$ cat src/rtl/pipe_stage_elastic.sv
// Elastic pipeline register for a stage boundary: valid/ready handshake, optional skid entry,
// synchronous flush, and stall/transfer performance counters.
module pipe_stage_elastic #(
  parameter int               WIDTH   = 32,
  parameter bit               SKID    = 1'b1,
  parameter int               CNT_W   = 16,
  parameter logic [WIDTH-1:0] RST_VAL = '0
) (
  input  logic             clk,
  input  logic             reset,
  input  logic             flush,
  input  logic             in_valid,
  output logic             in_ready,
  input  logic [WIDTH-1:0] in_data,
  output logic             out_valid,
  input  logic             out_ready,
  output logic [WIDTH-1:0] out_data,
  output logic [CNT_W-1:0] stall_cnt,
  output logic [CNT_W-1:0] xfer_cnt
);

  typedef enum logic [1:0] {S_EMPTY, S_FULL, S_SKID} state_e;

  state_e             state_q, state_d;
  logic [WIDTH-1:0]   main_q, main_d;
  logic [WIDTH-1:0]   skid_q, skid_d;
  logic [CNT_W-1:0]   stall_q, stall_d;
  logic [CNT_W-1:0]   xfer_q, xfer_d;
  logic               in_fire, out_fire;

  always_comb begin
    out_valid = (state_q != S_EMPTY);
    // in_ready is held low during reset so nothing is accepted before the first edge after release
    if (SKID) in_ready = (state_q != S_SKID) & ~flush & reset;
    else      in_ready = ((state_q == S_EMPTY) | out_ready) & ~flush & reset;
    in_fire  = in_valid & in_ready;
    out_fire = out_valid & out_ready & ~flush;

    state_d = state_q;
    main_d  = main_q;
    skid_d  = skid_q;
    case (state_q)
      S_EMPTY: begin
        if (in_fire) begin
          state_d = S_FULL;
          main_d  = in_data;
        end
      end
      S_FULL: begin
        if (in_fire && out_ready) begin
          main_d = in_data;
        end else if (in_fire && SKID) begin
          state_d = S_SKID;
          skid_d  = in_data;
        end else if (out_ready) begin
          state_d = S_EMPTY;
        end
      end
      S_SKID: begin
        if (out_ready) begin
          state_d = S_FULL;
          main_d  = skid_q;
        end
      end
      default: state_d = S_EMPTY;
    endcase

    if (flush) begin
      state_d = S_EMPTY;
      main_d  = RST_VAL;
      skid_d  = RST_VAL;
    end

    stall_d = stall_q;
    if (out_valid && !out_ready && !flush && !(&stall_q)) stall_d = stall_q + CNT_W'(1);
    xfer_d = xfer_q;
    if (out_fire) xfer_d = xfer_q + CNT_W'(1);
  end

  always_ff @(posedge clk or negedge reset) begin
    if (!reset) begin
      state_q <= S_EMPTY;
      main_q  <= RST_VAL;
      skid_q  <= RST_VAL;
      stall_q <= '0;
      xfer_q  <= '0;
    end else begin
      state_q <= state_d;
      main_q  <= main_d;
      skid_q  <= skid_d;
      stall_q <= stall_d;
      xfer_q  <= xfer_d;
    end
  end

  assign out_data  = main_q;
  assign stall_cnt = stall_q;
  assign xfer_cnt  = xfer_q;

endmodule

$ cat config.mk
export PLATFORM = ihp-sg13g2
export DESIGN_NAME = pipe_stage_elastic
export DESIGN_NICKNAME = d
export VERILOG_FILES = /design/src/rtl/pipe_stage_elastic.sv
export SDC_FILE = /design/constraint.sdc
export NUM_CORES = 1
export LEC_CHECK = 0
export BUFFER_PORTS_ARGS = -buffer_cell sg13g2_buf_2
export CAP_MARGIN = 20
export CORE_ASPECT_RATIO = 1.75
export CORE_MARGIN = 24
export CORE_UTILIZATION = 45
export DETAILED_ROUTE_END_ITERATION = 16
export GPL_TIMING_DRIVEN = 0
export MAX_ROUTING_LAYER = Metal4
export PLACE_DENSITY = 0.71
export RECOVER_POWER = 100
export SLEW_MARGIN = 20
export SYNTH_ARGS = -nofsm -noshare
export SYNTH_HDL_FRONTEND = slang
export SYNTH_SLANG_ARGS = --single-unit
$ cat constraint.sdc
create_clock -name clk -period 0.9 [get_ports clk]
set_input_delay 0.135 -clock clk [delete_from_list [all_inputs] [get_ports clk]]
set_output_delay 0.135 -clock clk [all_outputs]
set_load 0.03 [all_outputs]
# Word level (Yosys, flattened, before mapping)
# Index checks and enable logic that the tools add are counted.
op_classes:
  add_sub_neg: 2
  n_mul: 0
  n_div: 0
  n_lt_le_gt_ge: 0
  eq_ne: 9
  n_shift: 0
  mux: 15
  bitwise: 6
  reduce_logical: 16
op_table:
  columns: ["cell", "n"]
  rows:
  - ["$mux 32", 7]
  - ["$pmux 32 s3", 1]
  - ["$add 16x1->16 const B", 2]
  - ["$reduce_and 16->1", 1]
  - ["$mux 2", 6]
  - ["$ne 3x3->1 const B", 4]
  - ["$reduce_and 4->1", 2]
  - ["$pmux 2 s3", 1]
  - ["$reduce_bool 2->1", 3]
  - ["$and 1x1->1", 5]
  - ["$logic_and 1x1->1", 4]
  - ["$ne 2x2->1 const B", 2]
  - ["$ne 4x4->1 const B", 1]
  - ["$reduce_bool 4->1", 1]
  - ["$logic_not 1->1", 3]
  - ["$reduce_and 3->1", 1]
  - ["$eq 2x1->1 const B", 1]
  - ["$eq 2x2->1 const B", 1]
  - ["$logic_not 2->1", 1]
  - ["$not 1->1", 1]
word_totals:
  ff_bits: 98
  latch_bits: 0
  mem_bits_rw: 0
  romBits: 0
  input_bits: 37
  output_inout_bits: 66
  n_memories: 0

# Longest topological paths before layout
# Gate-level depths: netlist of the first run.
logic_depth:
  depth_word: 8
  ltp_mapped: 7
  ltp_nobuf: 4

# Worst setup path after synthesis of the first run
# No wires, ideal clock.
synth_path:
  path_kind: "register to register"
  from: "reg stall_q[2], in the netlist stall_cnt[2]"
  to: "reg stall_q[10], in the netlist stall_cnt[10]"
  t_arrival_ns: 1.024
  required_time_ns: 0.777
  path_slack_ns: -0.247
  path_stages_with_launch: 7
  path_cell_list: "dfrbpq_1 buf_8 and3_1 nand4_1 buf_2 nor3_1 mux2_1"
synth_between:
  elab_chain_len: 3
synth_lines:
  columns: ["item", "line", "source"]
  rows:
  - ["from (decl)", "27", "logic [CNT_W-1:0] stall_q, stall_d;"]
  - ["from (signal assigned)", "91", "stall_q <= stall_d;"]
  - ["parallel branches: the longest is 3 deep, another holds $add 16x1->16", null, null]
# Several ways; the timed one is not identified.
# A chain may end at the register's enable or synchronous reset.

# Final worst setup path of the first run
# Ends and elaborated chain as after synthesis.

==> results of run 1 <==
## worst min-delay path: cells and delay by family
kind,cells,cell delay [ns]
buf+inv,2,0.10
compound gates,1,0.03
simple gates,1,0.06
## what timing repair did
action	CTS	global route
endpoints found under the setup margin	100	100
resized for setup	92	31
setup buffers	57	19
pin swaps	34	20
## report_power, final
group / internal [uW] / total, uW / switching [uW]
Clock: 2710 / 4040 / 1330
Combinational: 718 / 1470 / 755
Sequential: 6410 / 6620 / 211
Total: 9830 / 12100 / 2290
## cells by family after synthesis
group | Yosys count | share of synthesized area, %
xor+xnor | 22 | 3.68
compound gates | 47 | 5.08
mux | 67 | 14.0
flops | 98 | 55.3
simple gates | 168 | 17.3
buf+inv | 40 | 4.58
## through the flow
stage	setup slack (ns)	instances
final	-0.242	667
after detailed placement	-0.898	578
after global placement	-1.38	542
after CTS	-0.212	657
after global routing	-0.298	667
after floorplan	-0.170	442
## layout by cell type (no fill, tap or decap), types with 2 or more instances in the layout
| cell | netlist | routed |
|---|---|---|
| and3_2 | 0 | 5 |
| and4_1 | 2 | 2 |
| nor2_1 | 3 | 2 |
| and2_2 | 0 | 2 |
| dfrbpq_2 | 0 | 18 |
| nand3_1 | 13 | 13 |
| nand2_2 | 0 | 8 |
| buf_1 | 17 | 120 |
| inv_1 | 8 | 22 |
| buf_16 | 0 | 29 |
| xnor2_1 | 15 | 15 |
| a21oi_1 | 42 | 36 |
| nor4_2 | 3 | 4 |
| mux2_1 | 67 | 67 |
| nand2b_1 | 4 | 4 |
| buf_4 | 4 | 9 |
| nor2b_2 | 1 | 2 |
| buf_8 | 5 | 27 |
| and3_1 | 9 | 4 |
| nor3_2 | 2 | 5 |
| nand4_1 | 10 | 10 |
| or2_1 | 2 | 2 |
| dfrbpq_1 | 98 | 80 |
| a21o_1 | 2 | 2 |
| nor2b_1 | 33 | 32 |
| buf_2 | 6 | 58 |
| and2_1 | 5 | 3 |
| xor2_1 | 7 | 7 |
| nor2_2 | 1 | 2 |
| nand2_1 | 75 | 67 |
| a21oi_2 | 1 | 7 |
## worst max-delay path by stage
stage	start	to	slack, ns	cells after the start
3_3_place_gp	reset	skid_q[22]	-1.38	7
3_5_place_dp	reset	skid_q[5]	-0.90	10
2_1_floorplan	stall_cnt[7]	stall_cnt[14]	-0.17	4
6_report	stall_cnt[2]	stall_cnt[10]	-0.24	6
5_1_grt	stall_cnt[2]	stall_cnt[10]	-0.30	6
4_1_cts	state_q[0]	in_ready	-0.21	5
## registers in the layout, indices dropped and copies added, names as in the netlist
register and count:
stall_cnt 16, skid_q 32, xfer_cnt 16, out_data 32
state_q 2
## synth_stat cells (all sizes together)
cell and count:
dfrbpq 98, nand2 75, mux2 67, a21oi 43, nor2b 34, buf 32
xnor2 15, nand3 13, nand4 10, and3 9, inv 8, xor2 7
and2 5, nor3 5, nand2b 4, nor2 4, nor4 4, or2 3
a21o 2, and4 2, a22oi 1, o21ai 1
## per-layer routing
| layer | vias to the layer above | track usage (%) |
|---|---|---|
| Metal1 | 2019 | - |
| Metal3 | 102 | 11.0 |
| Metal5 | - | - |
| Metal4 | 0 | 0.544 |
| Metal2 | 1811 | 20.7 |
## layout make-up
class / count / area, um2
clock buffers: 17 / 749
clock inverters: 14 / 76.2
flip-flops and latches: 98 / 4830
plain buffers: 26 / 457
inverters: 8 / 43.5
fillers: 883 / 6570
repair buffers: 200 / 2270
multi-input cells: 304 / 3590
==> impl_metrics.ini, run 1 <==
[die]
rows = 47
dieArea_um2 = 35500
dieWidth_um = 153
design.portCount = 103
fp.dieH_um = 232
coreArea_um2 = 18600
tap_cells = 0
initial_utilization_pct = 46.7

[grt]
antenna_found_initial = 0
grt_pass1_wl_mm = 30.5
grt_start_max_net_pins = 17
overflow = 0
grt_pass1_vias = 4159
grtUsageTotal_pct = 10.8

[layout]
area_growth_pct = 38.5
final_area_um2 = 12000
antenna_cells = 0
finalCoreUtilization_pct = 64.7
drive_gt1_share_pct = 26.5
nets = 692

[detailed_routing]
wl_metal3_mm = 8.20
top_layer_used = Metal4
drc_errors = 0
drt-total-wl_mm = 19.9
metal2_length_mm = 11.0
final_antenna_net_count = 0
drt-pass1-iter-count = 4
wl_metal4_um = 709
post_drt_via_cell_ratio = 5.90
vias = 3932
drt_iter0_drc = 200
wl_per_cell_um = 29.9

[timing]
fmax_mhz = 876
whs_ns = 0.0646
layout_min_cycle_time_ns = 1.14
setup_viol = 98
slew_headroom_pct = 90.4
fin_ws_ns = -0.242
clock_skew_ns = 0.00397
rsz0062_at_grt = true
drv_fanout = 1
tightest_slew_ns = 0.241
fin_crit_sh_pct = 127
fin_setup_tns_ns = -13.50
finalHoldViolations = 0
slew_viol_final = 0

[run_status]
status = finished with violations
violations = max-fanout violations, negative setup slack

[clock_tree]
htreeDepth = 4
numCtsBuffers = 17
cts_tree = done
root_buffer = buf_8
hold_buffers = 0
path_clk_slew_ns = 0.03
clock_latency_ns = 0.30
clock_sinks = 98
clock_path_buffers = 2

[logic_synthesis]
yosysSeqAreaShare_pct = 55.3
ys_warn_count = 1
syn_nets = 479
synth_top_area_share_pct = 55.3
syn_area_per_cell_um2 = 19.6
synth_area_um2 = 8680
synth_top_area_cell = dfrbpq_1
ys_seq_elements = 98
yosys-top-cells-area = dfrbpq_1 (55%), mux2_1 (14%), nand2_1 (6.3%)
syn_inst = 442
synthDistinctLibCells = 31

[worst_setup_path]
path_cells = and3_2 > nand4_1 > buf_2 > buf_1 > nor3_2 > mux2_1
required_ns = 1.08
cp_top_family = simple AND/OR/NAND/NOR gates
reg2reg_setup_slack_ns = -0.24
rr_endpoint = stall_cnt[10]
worst-path-max-fanout = 8
critPathArrivalTime_ns = 1.32
path_buf_inv = 2
critPathKind = reg2reg
cpPeakStageDelay_ns = 0.22
cp-end-kind = flop
startpoint_type = flop
slowest_stage = dfrbpq_2
rr_startpoint = stall_cnt[2]
worstRegToRegCells = 6

[placed_design]
placed_area_um2 = 10000
portBuffers = 100
gp_congestion = 0.677
dp_hpwl_mm = 15.1

[min_path]
hold_path.class = in2reg
hold_end = state_q[1]
hold_start = out_ready
hold_depth = 4

[pwr]
ir_drop_uv = 14900
p_leak_uw = 0.521
finalPower_uw = 12100
powerDensity_nw_per_um2 = 1010

[run]
drv_cap = 0
(Power assumes the default switching activity.)
==> run 2: changes to the inputs <==
--- a/config.mk
+++ b/config.mk
@@ -5,9 +5,10 @@
 export SDC_FILE = /design/constraint.sdc
 export NUM_CORES = 1
 export LEC_CHECK = 0
+export ABC_AREA = 1
 export BUFFER_PORTS_ARGS = -buffer_cell sg13g2_buf_2
 export CAP_MARGIN = 20
-export CORE_ASPECT_RATIO = 1.75
+export CORE_ASPECT_RATIO = 1.25
 export CORE_MARGIN = 24
 export CORE_UTILIZATION = 45
 export DETAILED_ROUTE_END_ITERATION = 16
==> run 2 against run 1 <==
  * The run still ends with max-fanout violations, negative setup slack unresolved
  * Critical path depth rose by 7
  * Flip-flop and latch count did not move
  * Global-route usage rose by 0.60 points
  * Cell count rose by 21%
  * Maximum frequency fell by 28%
  * First-iteration DRC count rose by 28%
  * Clock-buffer cell count did not move
  * Sequential power rose by 3%
  * Wire length rose by 11%
  * Power rose by 12%
  * Critical path type unchanged
  * Critical endpoint is now stall_cnt[0]
==> impl_metrics.ini, run 2 <==
[detailed_routing]
drt_iter0_drc = 256
final_antenna_net_count = 0
wl_per_cell_um = 27.5
post_drt_via_cell_ratio = 5.87
drt-pass1-iter-count = 5
drc_errors = 0
vias = 4723
drt-total-wl_mm = 22.1

[min_path]
hold_start = in_data[16]
hold_path.class = in2reg
hold_depth = 3
hold_end = skid_q[16]

[grt]
overflow = 0
grtUsageTotal_pct = 11.4
antenna_found_initial = 0
grt_pass1_vias = 4781
grt_pass1_wl_mm = 33.0
grt_start_max_net_pins = 17

[die]
dieArea_um2 = 35000
design.portCount = 103
coreArea_um2 = 18700
fp.dieH_um = 203
initial_utilization_pct = 46.4
tap_cells = 0
rows = 40
dieWidth_um = 172

[clock_tree]
clock_path_buffers = 2
root_buffer = buf_8
clock_sinks = 98
hold_buffers = 0
htreeDepth = 4
numCtsBuffers = 17
clock_latency_ns = 0.30
cts_tree = done
path_clk_slew_ns = 0.03

[timing]
finalHoldViolations = 0
fmax_mhz = 633
setup_viol = 98
layout_min_cycle_time_ns = 1.58
drv_fanout = 1
tightest_slew_ns = 0.253
whs_ns = 0.0149
rsz0062_at_grt = true
clock_skew_ns = 0.00416
slew_viol_final = 0
fin_ws_ns = -0.679
fin_crit_sh_pct = 175
slew_headroom_pct = 89.9
fin_setup_tns_ns = -49.72

[logic_synthesis]
synthFlopType = dfrbpq_1
synth_top_area_share_pct = 55.2
synthDistinctLibCells = 24
ys_seq_elements = 98
yosys-top-cells-area = dfrbpq_1 (55%), nand3_1 (8.0%), o21ai_1 (7.5%)
synth_area_um2 = 8690
syn_area_per_cell_um2 = 15.9
yosysMostFrequentCell = dfrbpq_1
syn_inst = 546
syn_nets = 583
ys_warn_count = 1
yosysSeqAreaShare_pct = 55.2
yosys-top-cells-count = dfrbpq_1 (98), inv_1 (81), nand3_1 (77), o21ai_1 (72), nor2_1 (36)
synth_top_area_cell = dfrbpq_1

[worst_setup_path]
cp_top_family = simple AND/OR/NAND/NOR gates
path_buf_inv = 3
startpoint_type = flop
worstSetupPathDepth = 13
path_cells = nand2_2 > nor3_2 > nand4_1 > nor3_2 > nand3_1 > nor3_2 > nand3_1 > buf_4 > nand2_2 > buf_2 > buf_8 > nand2_2 > nand2_2
slowest_stage = dfrbpq_2
reg2reg_setup_slack_ns = -0.68
rr_startpoint = stall_cnt[0]
worstRegToRegCells = 13
worst-path-max-fanout = 4
path_common_cell = nand2_2
required_ns = 1.08
critPathArrivalTime_ns = 1.76
cp-end-kind = flop
rr_endpoint = stall_cnt[0]
critPathKind = reg2reg
cpPeakStageDelay_ns = 0.19
crit_start = stall_cnt[0]

[placed_design]
dp_hpwl_mm = 15.8
portBuffers = 102
pre_cts_slack_ns = -1.47
placed_area_um2 = 10300
gp_congestion = 0.636

[layout]
nFillCells = 854
antenna_cells = 0
area_growth_pct = 46.5
nets = 830
layout_common_cells = buf_1 (139), inv_1 (90), dfrbpq_1 (88)
final_area_um2 = 12700
final_common_cell = buf_1
drive_gt1_share_pct = 25.5

[pwr]
p_leak_uw = 0.498
ir_drop_uv = 13800
finalPower_uw = 13600
powerDensity_nw_per_um2 = 1070

[run_status]
violations = max-fanout violations, negative setup slack
status = finished with violations

[run]
drv_cap = 0
==> run 2: cells by family (layout without fill, tap and decap cells) <==
logic type | count (synthesis) | in the layout | share of synthesized area, %
and+or+nand+nor | 206 | 206 | 21.1
buffers and inverters | 114 | 373 | 8.27
AOI/OAI and AO/OA | 103 | 103 | 10.8
DFF | 98 | 98 | 55.2
xor gates and xnor gates | 16 | 16 | 2.67
muxes | 9 | 9 | 1.88
==> run 2: routing by layer <==
metal / GRT usage (%) / vias to the layer above / routed length (um)
Metal5: - / - / 0
Metal4: 0.452 / 0 / 1060
Metal3: 12.4 / 165 / 9300
Metal2: 21.0 / 2186 / 11800
Metal1: - / 2372 / -
==> run 2: what timing repair did <==
| action | in CTS | in global routing |
|---|---|---|
| cloned | 0 | 0 |
| gates resized for setup | 93 | 60 |
| setup buffers | 69 | 43 |
| setup endpoints to repair | 104 | 99 |
| pin swaps | 25 | 35 |
==> run 2: tightest hold or removal path: cells and delay by family <==
kind / cells / cell delay [ns]
buf+inv: 1 / 0.06
simple gates: 1 / 0.04
compound gates: 1 / 0.04
==> run 2: worst max-delay path by stage <==
stage	end	slack [ns]
after floorplan	stall_cnt[4]	-0.76
after global placement	out_data[4]	-1.47
after detailed placement	out_data[5]	-1.47
after CTS	stall_cnt[7]	-0.69
after global routing	stall_cnt[7]	-0.77
final	stall_cnt[0]	-0.68
==> run 2: area by class of cell <==
cell class	count	area (um2)	share of cell area [%]
flip-flops and latches	98	4820	37.9
multi-input cells	334	3260	25.6
repair buffers	231	2830	22.2
clock buffers	17	749	5.89
plain buffers	29	537	4.22
inverters	82	461	3.62
clock inverters	14	76.2	0.599
==> run 2: power breakdown <==
group | total (uW) | switching (uW) | internal (uW)
combinational | 2690 | 1370 | 1310
clock | 4090 | 1380 | 2710
sequential | 6800 | 201 | 6600
==> run 2: metrics by stage <==
stage,cells,util (%)
after floorplan,546,-
after global placement,648,52.9
after detailed placement,697,54.8
after CTS,784,65.3
after global routing,805,68.0
final,805,68.0
==> run 3: changes to the inputs <==
--- a/config.mk
+++ b/config.mk
@@ -20,3 +20,4 @@
 export SYNTH_ARGS = -nofsm -noshare
 export SYNTH_HDL_FRONTEND = slang
 export SYNTH_SLANG_ARGS = --single-unit
+export TNS_END_PERCENT = 1
==> run 3 against run 2 <==
  * The flow still finishes with violations (max-fanout violations, negative setup slack)
  * Sequential power hardly changed
  * Maximum frequency is 2.2% lower
  * Worst hold slack better by 0.0028 ns
  * Sequential share of layout area is 3.4 points higher
  * Worst setup slack worse by 0.035 ns
  * Power is 4.9% lower
  * Core utilization is 5.6 points lower
  * Combinational power is 23% lower
  * Cell area is 8.3% lower
  * Register-to-register slack worse by 0.04 ns
  * Wire length is 6.2% lower
  * Clock-buffer cell count stayed put
==> impl_metrics.ini, run 3 (synthesis results as in run 2) <==
[run_status]
status = finished with violations
violations = max-fanout violations, negative setup slack

[worst_setup_path]
cp_top_family = buffers and inverters
path_cells = nand2_2 > nor3_2 > nand4_1 > buf_2 > buf_1 > buf_1 > buf_1 > buf_1 > buf_1 > buf_1 > buf_1 > buf_1 > o21ai_1 > nor2b_1 > nand3_1 > nand2_2
worst-path-max-fanout = 2
rr_endpoint = stall_cnt[8]
reg2reg_setup_slack_ns = -0.71
critPathArrivalTime_ns = 1.79
cpPeakStageDelay_ns = 0.19
startpoint_type = flop
rr_startpoint = stall_cnt[1]
required_ns = 1.08
worstRegToRegCells = 16
critPathKind = reg2reg
cp-end-kind = flop
path_buf_inv = 9
path_common_cell = buf_1
slowest_stage = dfrbpq_2

[timing]
fin_crit_sh_pct = 179
drv_fanout = 1
slew_viol_final = 0
rsz0062_at_grt = true
setup_viol = 98
layout_min_cycle_time_ns = 1.61
slew_headroom_pct = 89.3
fin_ws_ns = -0.714
tightest_slew_ns = 0.269
whs_ns = 0.0177
finalHoldViolations = 0
fmax_mhz = 619
clock_skew_ns = 0.00389

[min_path]
hold_depth = 3
hold_path.class = in2reg
hold_end = skid_q[29]
hold_start = in_data[29]

[layout]
layout_common_cells = buf_1 (124), inv_1 (92), dfrbpq_1 (91)
final_common_cell = buf_1
nFillCells = 964
area_growth_pct = 34.4
antenna_cells = 0
nets = 795
drive_gt1_share_pct = 20.8
finalCoreUtilization_pct = 62.4
final_area_um2 = 11700

[grt]
grt_use_metal3_pct = 11.8
grt_pass1_wl_mm = 32.3
gr-usage-metal2_pct = 21.6
grt_start_max_net_pins = 17
busiest_layer = Metal2
antenna_found_initial = 0
grtUsageTotal_pct = 11.3
overflow = 0
globalRoutemetal4Util_pct = 0.226
grt_pass1_vias = 4698

[die]
fp.dieH_um = 203
design.portCount = 103
initial_utilization_pct = 46.4
rows = 40
coreArea_um2 = 18700
tap_cells = 0
dieArea_um2 = 35000
dieWidth_um = 172

[clock_tree]
htreeDepth = 4
numCtsBuffers = 17
path_clk_slew_ns = 0.03
clock_sinks = 98
clock_path_buffers = 2
clock_latency_ns = 0.30
root_buffer = buf_8
cts_tree = done

[placed_design]
dp_hpwl_mm = 15.5
placed_area_um2 = 9990
portBuffers = 102
gp_congestion = 0.673

[detailed_routing]
drt_iter0_drc = 284
drt-pass1-iter-count = 4
wl_per_cell_um = 27.0
drc_errors = 0
drt-total-wl_mm = 20.8
final_antenna_net_count = 0
vias = 4519
post_drt_via_cell_ratio = 5.87

[run]
drv_cap = 0

[pwr]
p_leak_uw = 0.524
ir_drop_uv = 15700
powerDensity_nw_per_um2 = 1100
-- run 3: worst max path at each step --
stage	depth (start not counted)	slack (ns)	from	endpoint
2_1_floorplan	12	-0.76	stall_cnt[0]	stall_cnt[4]
3_3_place_gp	11	-1.84	reset	out_data[8]
3_5_place_dp	15	-1.47	reset	out_data[7]
4_1_cts	13	-0.69	stall_cnt[0]	stall_cnt[8]
5_1_grt	14	-0.83	stall_cnt[1]	stall_cnt[3]
6_report	16	-0.71	stall_cnt[1]	stall_cnt[8]
-- run 3: power by group --
part           total [uW]  switching, uW  internal, uW
sequential           6790            205          6590
combinational        2080           1230           850
clock                4040           1330          2710
total               12900           2760         10100
-- run 3: repair_timing --
action	in CTS	in global routing
pin swaps	13	11
gates resized for setup	100	10
setup endpoints to repair	96	99
setup buffers	41	4
endpoints found under the hold margin	4	2
cloned	0	0
hold buffers	4	2
-- run 3: final cells by class --
| cell class | instances | area, um2 | area share (%) |
|---|---|---|---|
| Sequential cell | 98 | 4810 | 41.2 |
| Multi-Input combinational cell | 334 | 3210 | 27.5 |
| Timing Repair Buffer | 194 | 1990 | 17.0 |
| Clock buffer | 17 | 749 | 6.42 |
| Inverter | 82 | 461 | 3.95 |
| Buffer | 31 | 385 | 3.29 |
| Clock inverter | 14 | 76.2 | 0.652 |
-- run 3: worst reg2reg max path, stage delays in order, from the launching register on --
cell and delay (ns):
dfrbpq_2 0.19, nand2_2 0.07, nor3_2 0.11, nand4_1 0.11
buf_2 0.12, buf_1 0.07, buf_1 0.06, buf_1 0.06
buf_1 0.06, buf_1 0.06, buf_1 0.06, buf_1 0.06
buf_1 0.08, o21ai_1 0.11, nor2b_1 0.12, nand3_1 0.11
nand2_2 0.05
-- run 3: per-stage QoR --
stage                     TNS [ns]  setup WS [ns]  instances  total power, uW
after floorplan             -51.42         -0.760        546             7840
after global placement     -197.77          -1.84        648             8500
after detailed placement   -104.70          -1.47        697             8610
after CTS                   -39.93         -0.693        766            13000
after global routing        -64.45         -0.835        770            13300
final                       -53.74         -0.714        770            12900
-- run 3: per-layer routing --
metal | wire length, um | vias up | part of all wire [%]
Metal5 | 0 | - | 0
Metal4 | 945 | 0 | 4.6
Metal3 | 8440 | 143 | 41
Metal2 | 11400 | 2069 | 55
Metal1 | - | 2307 | -
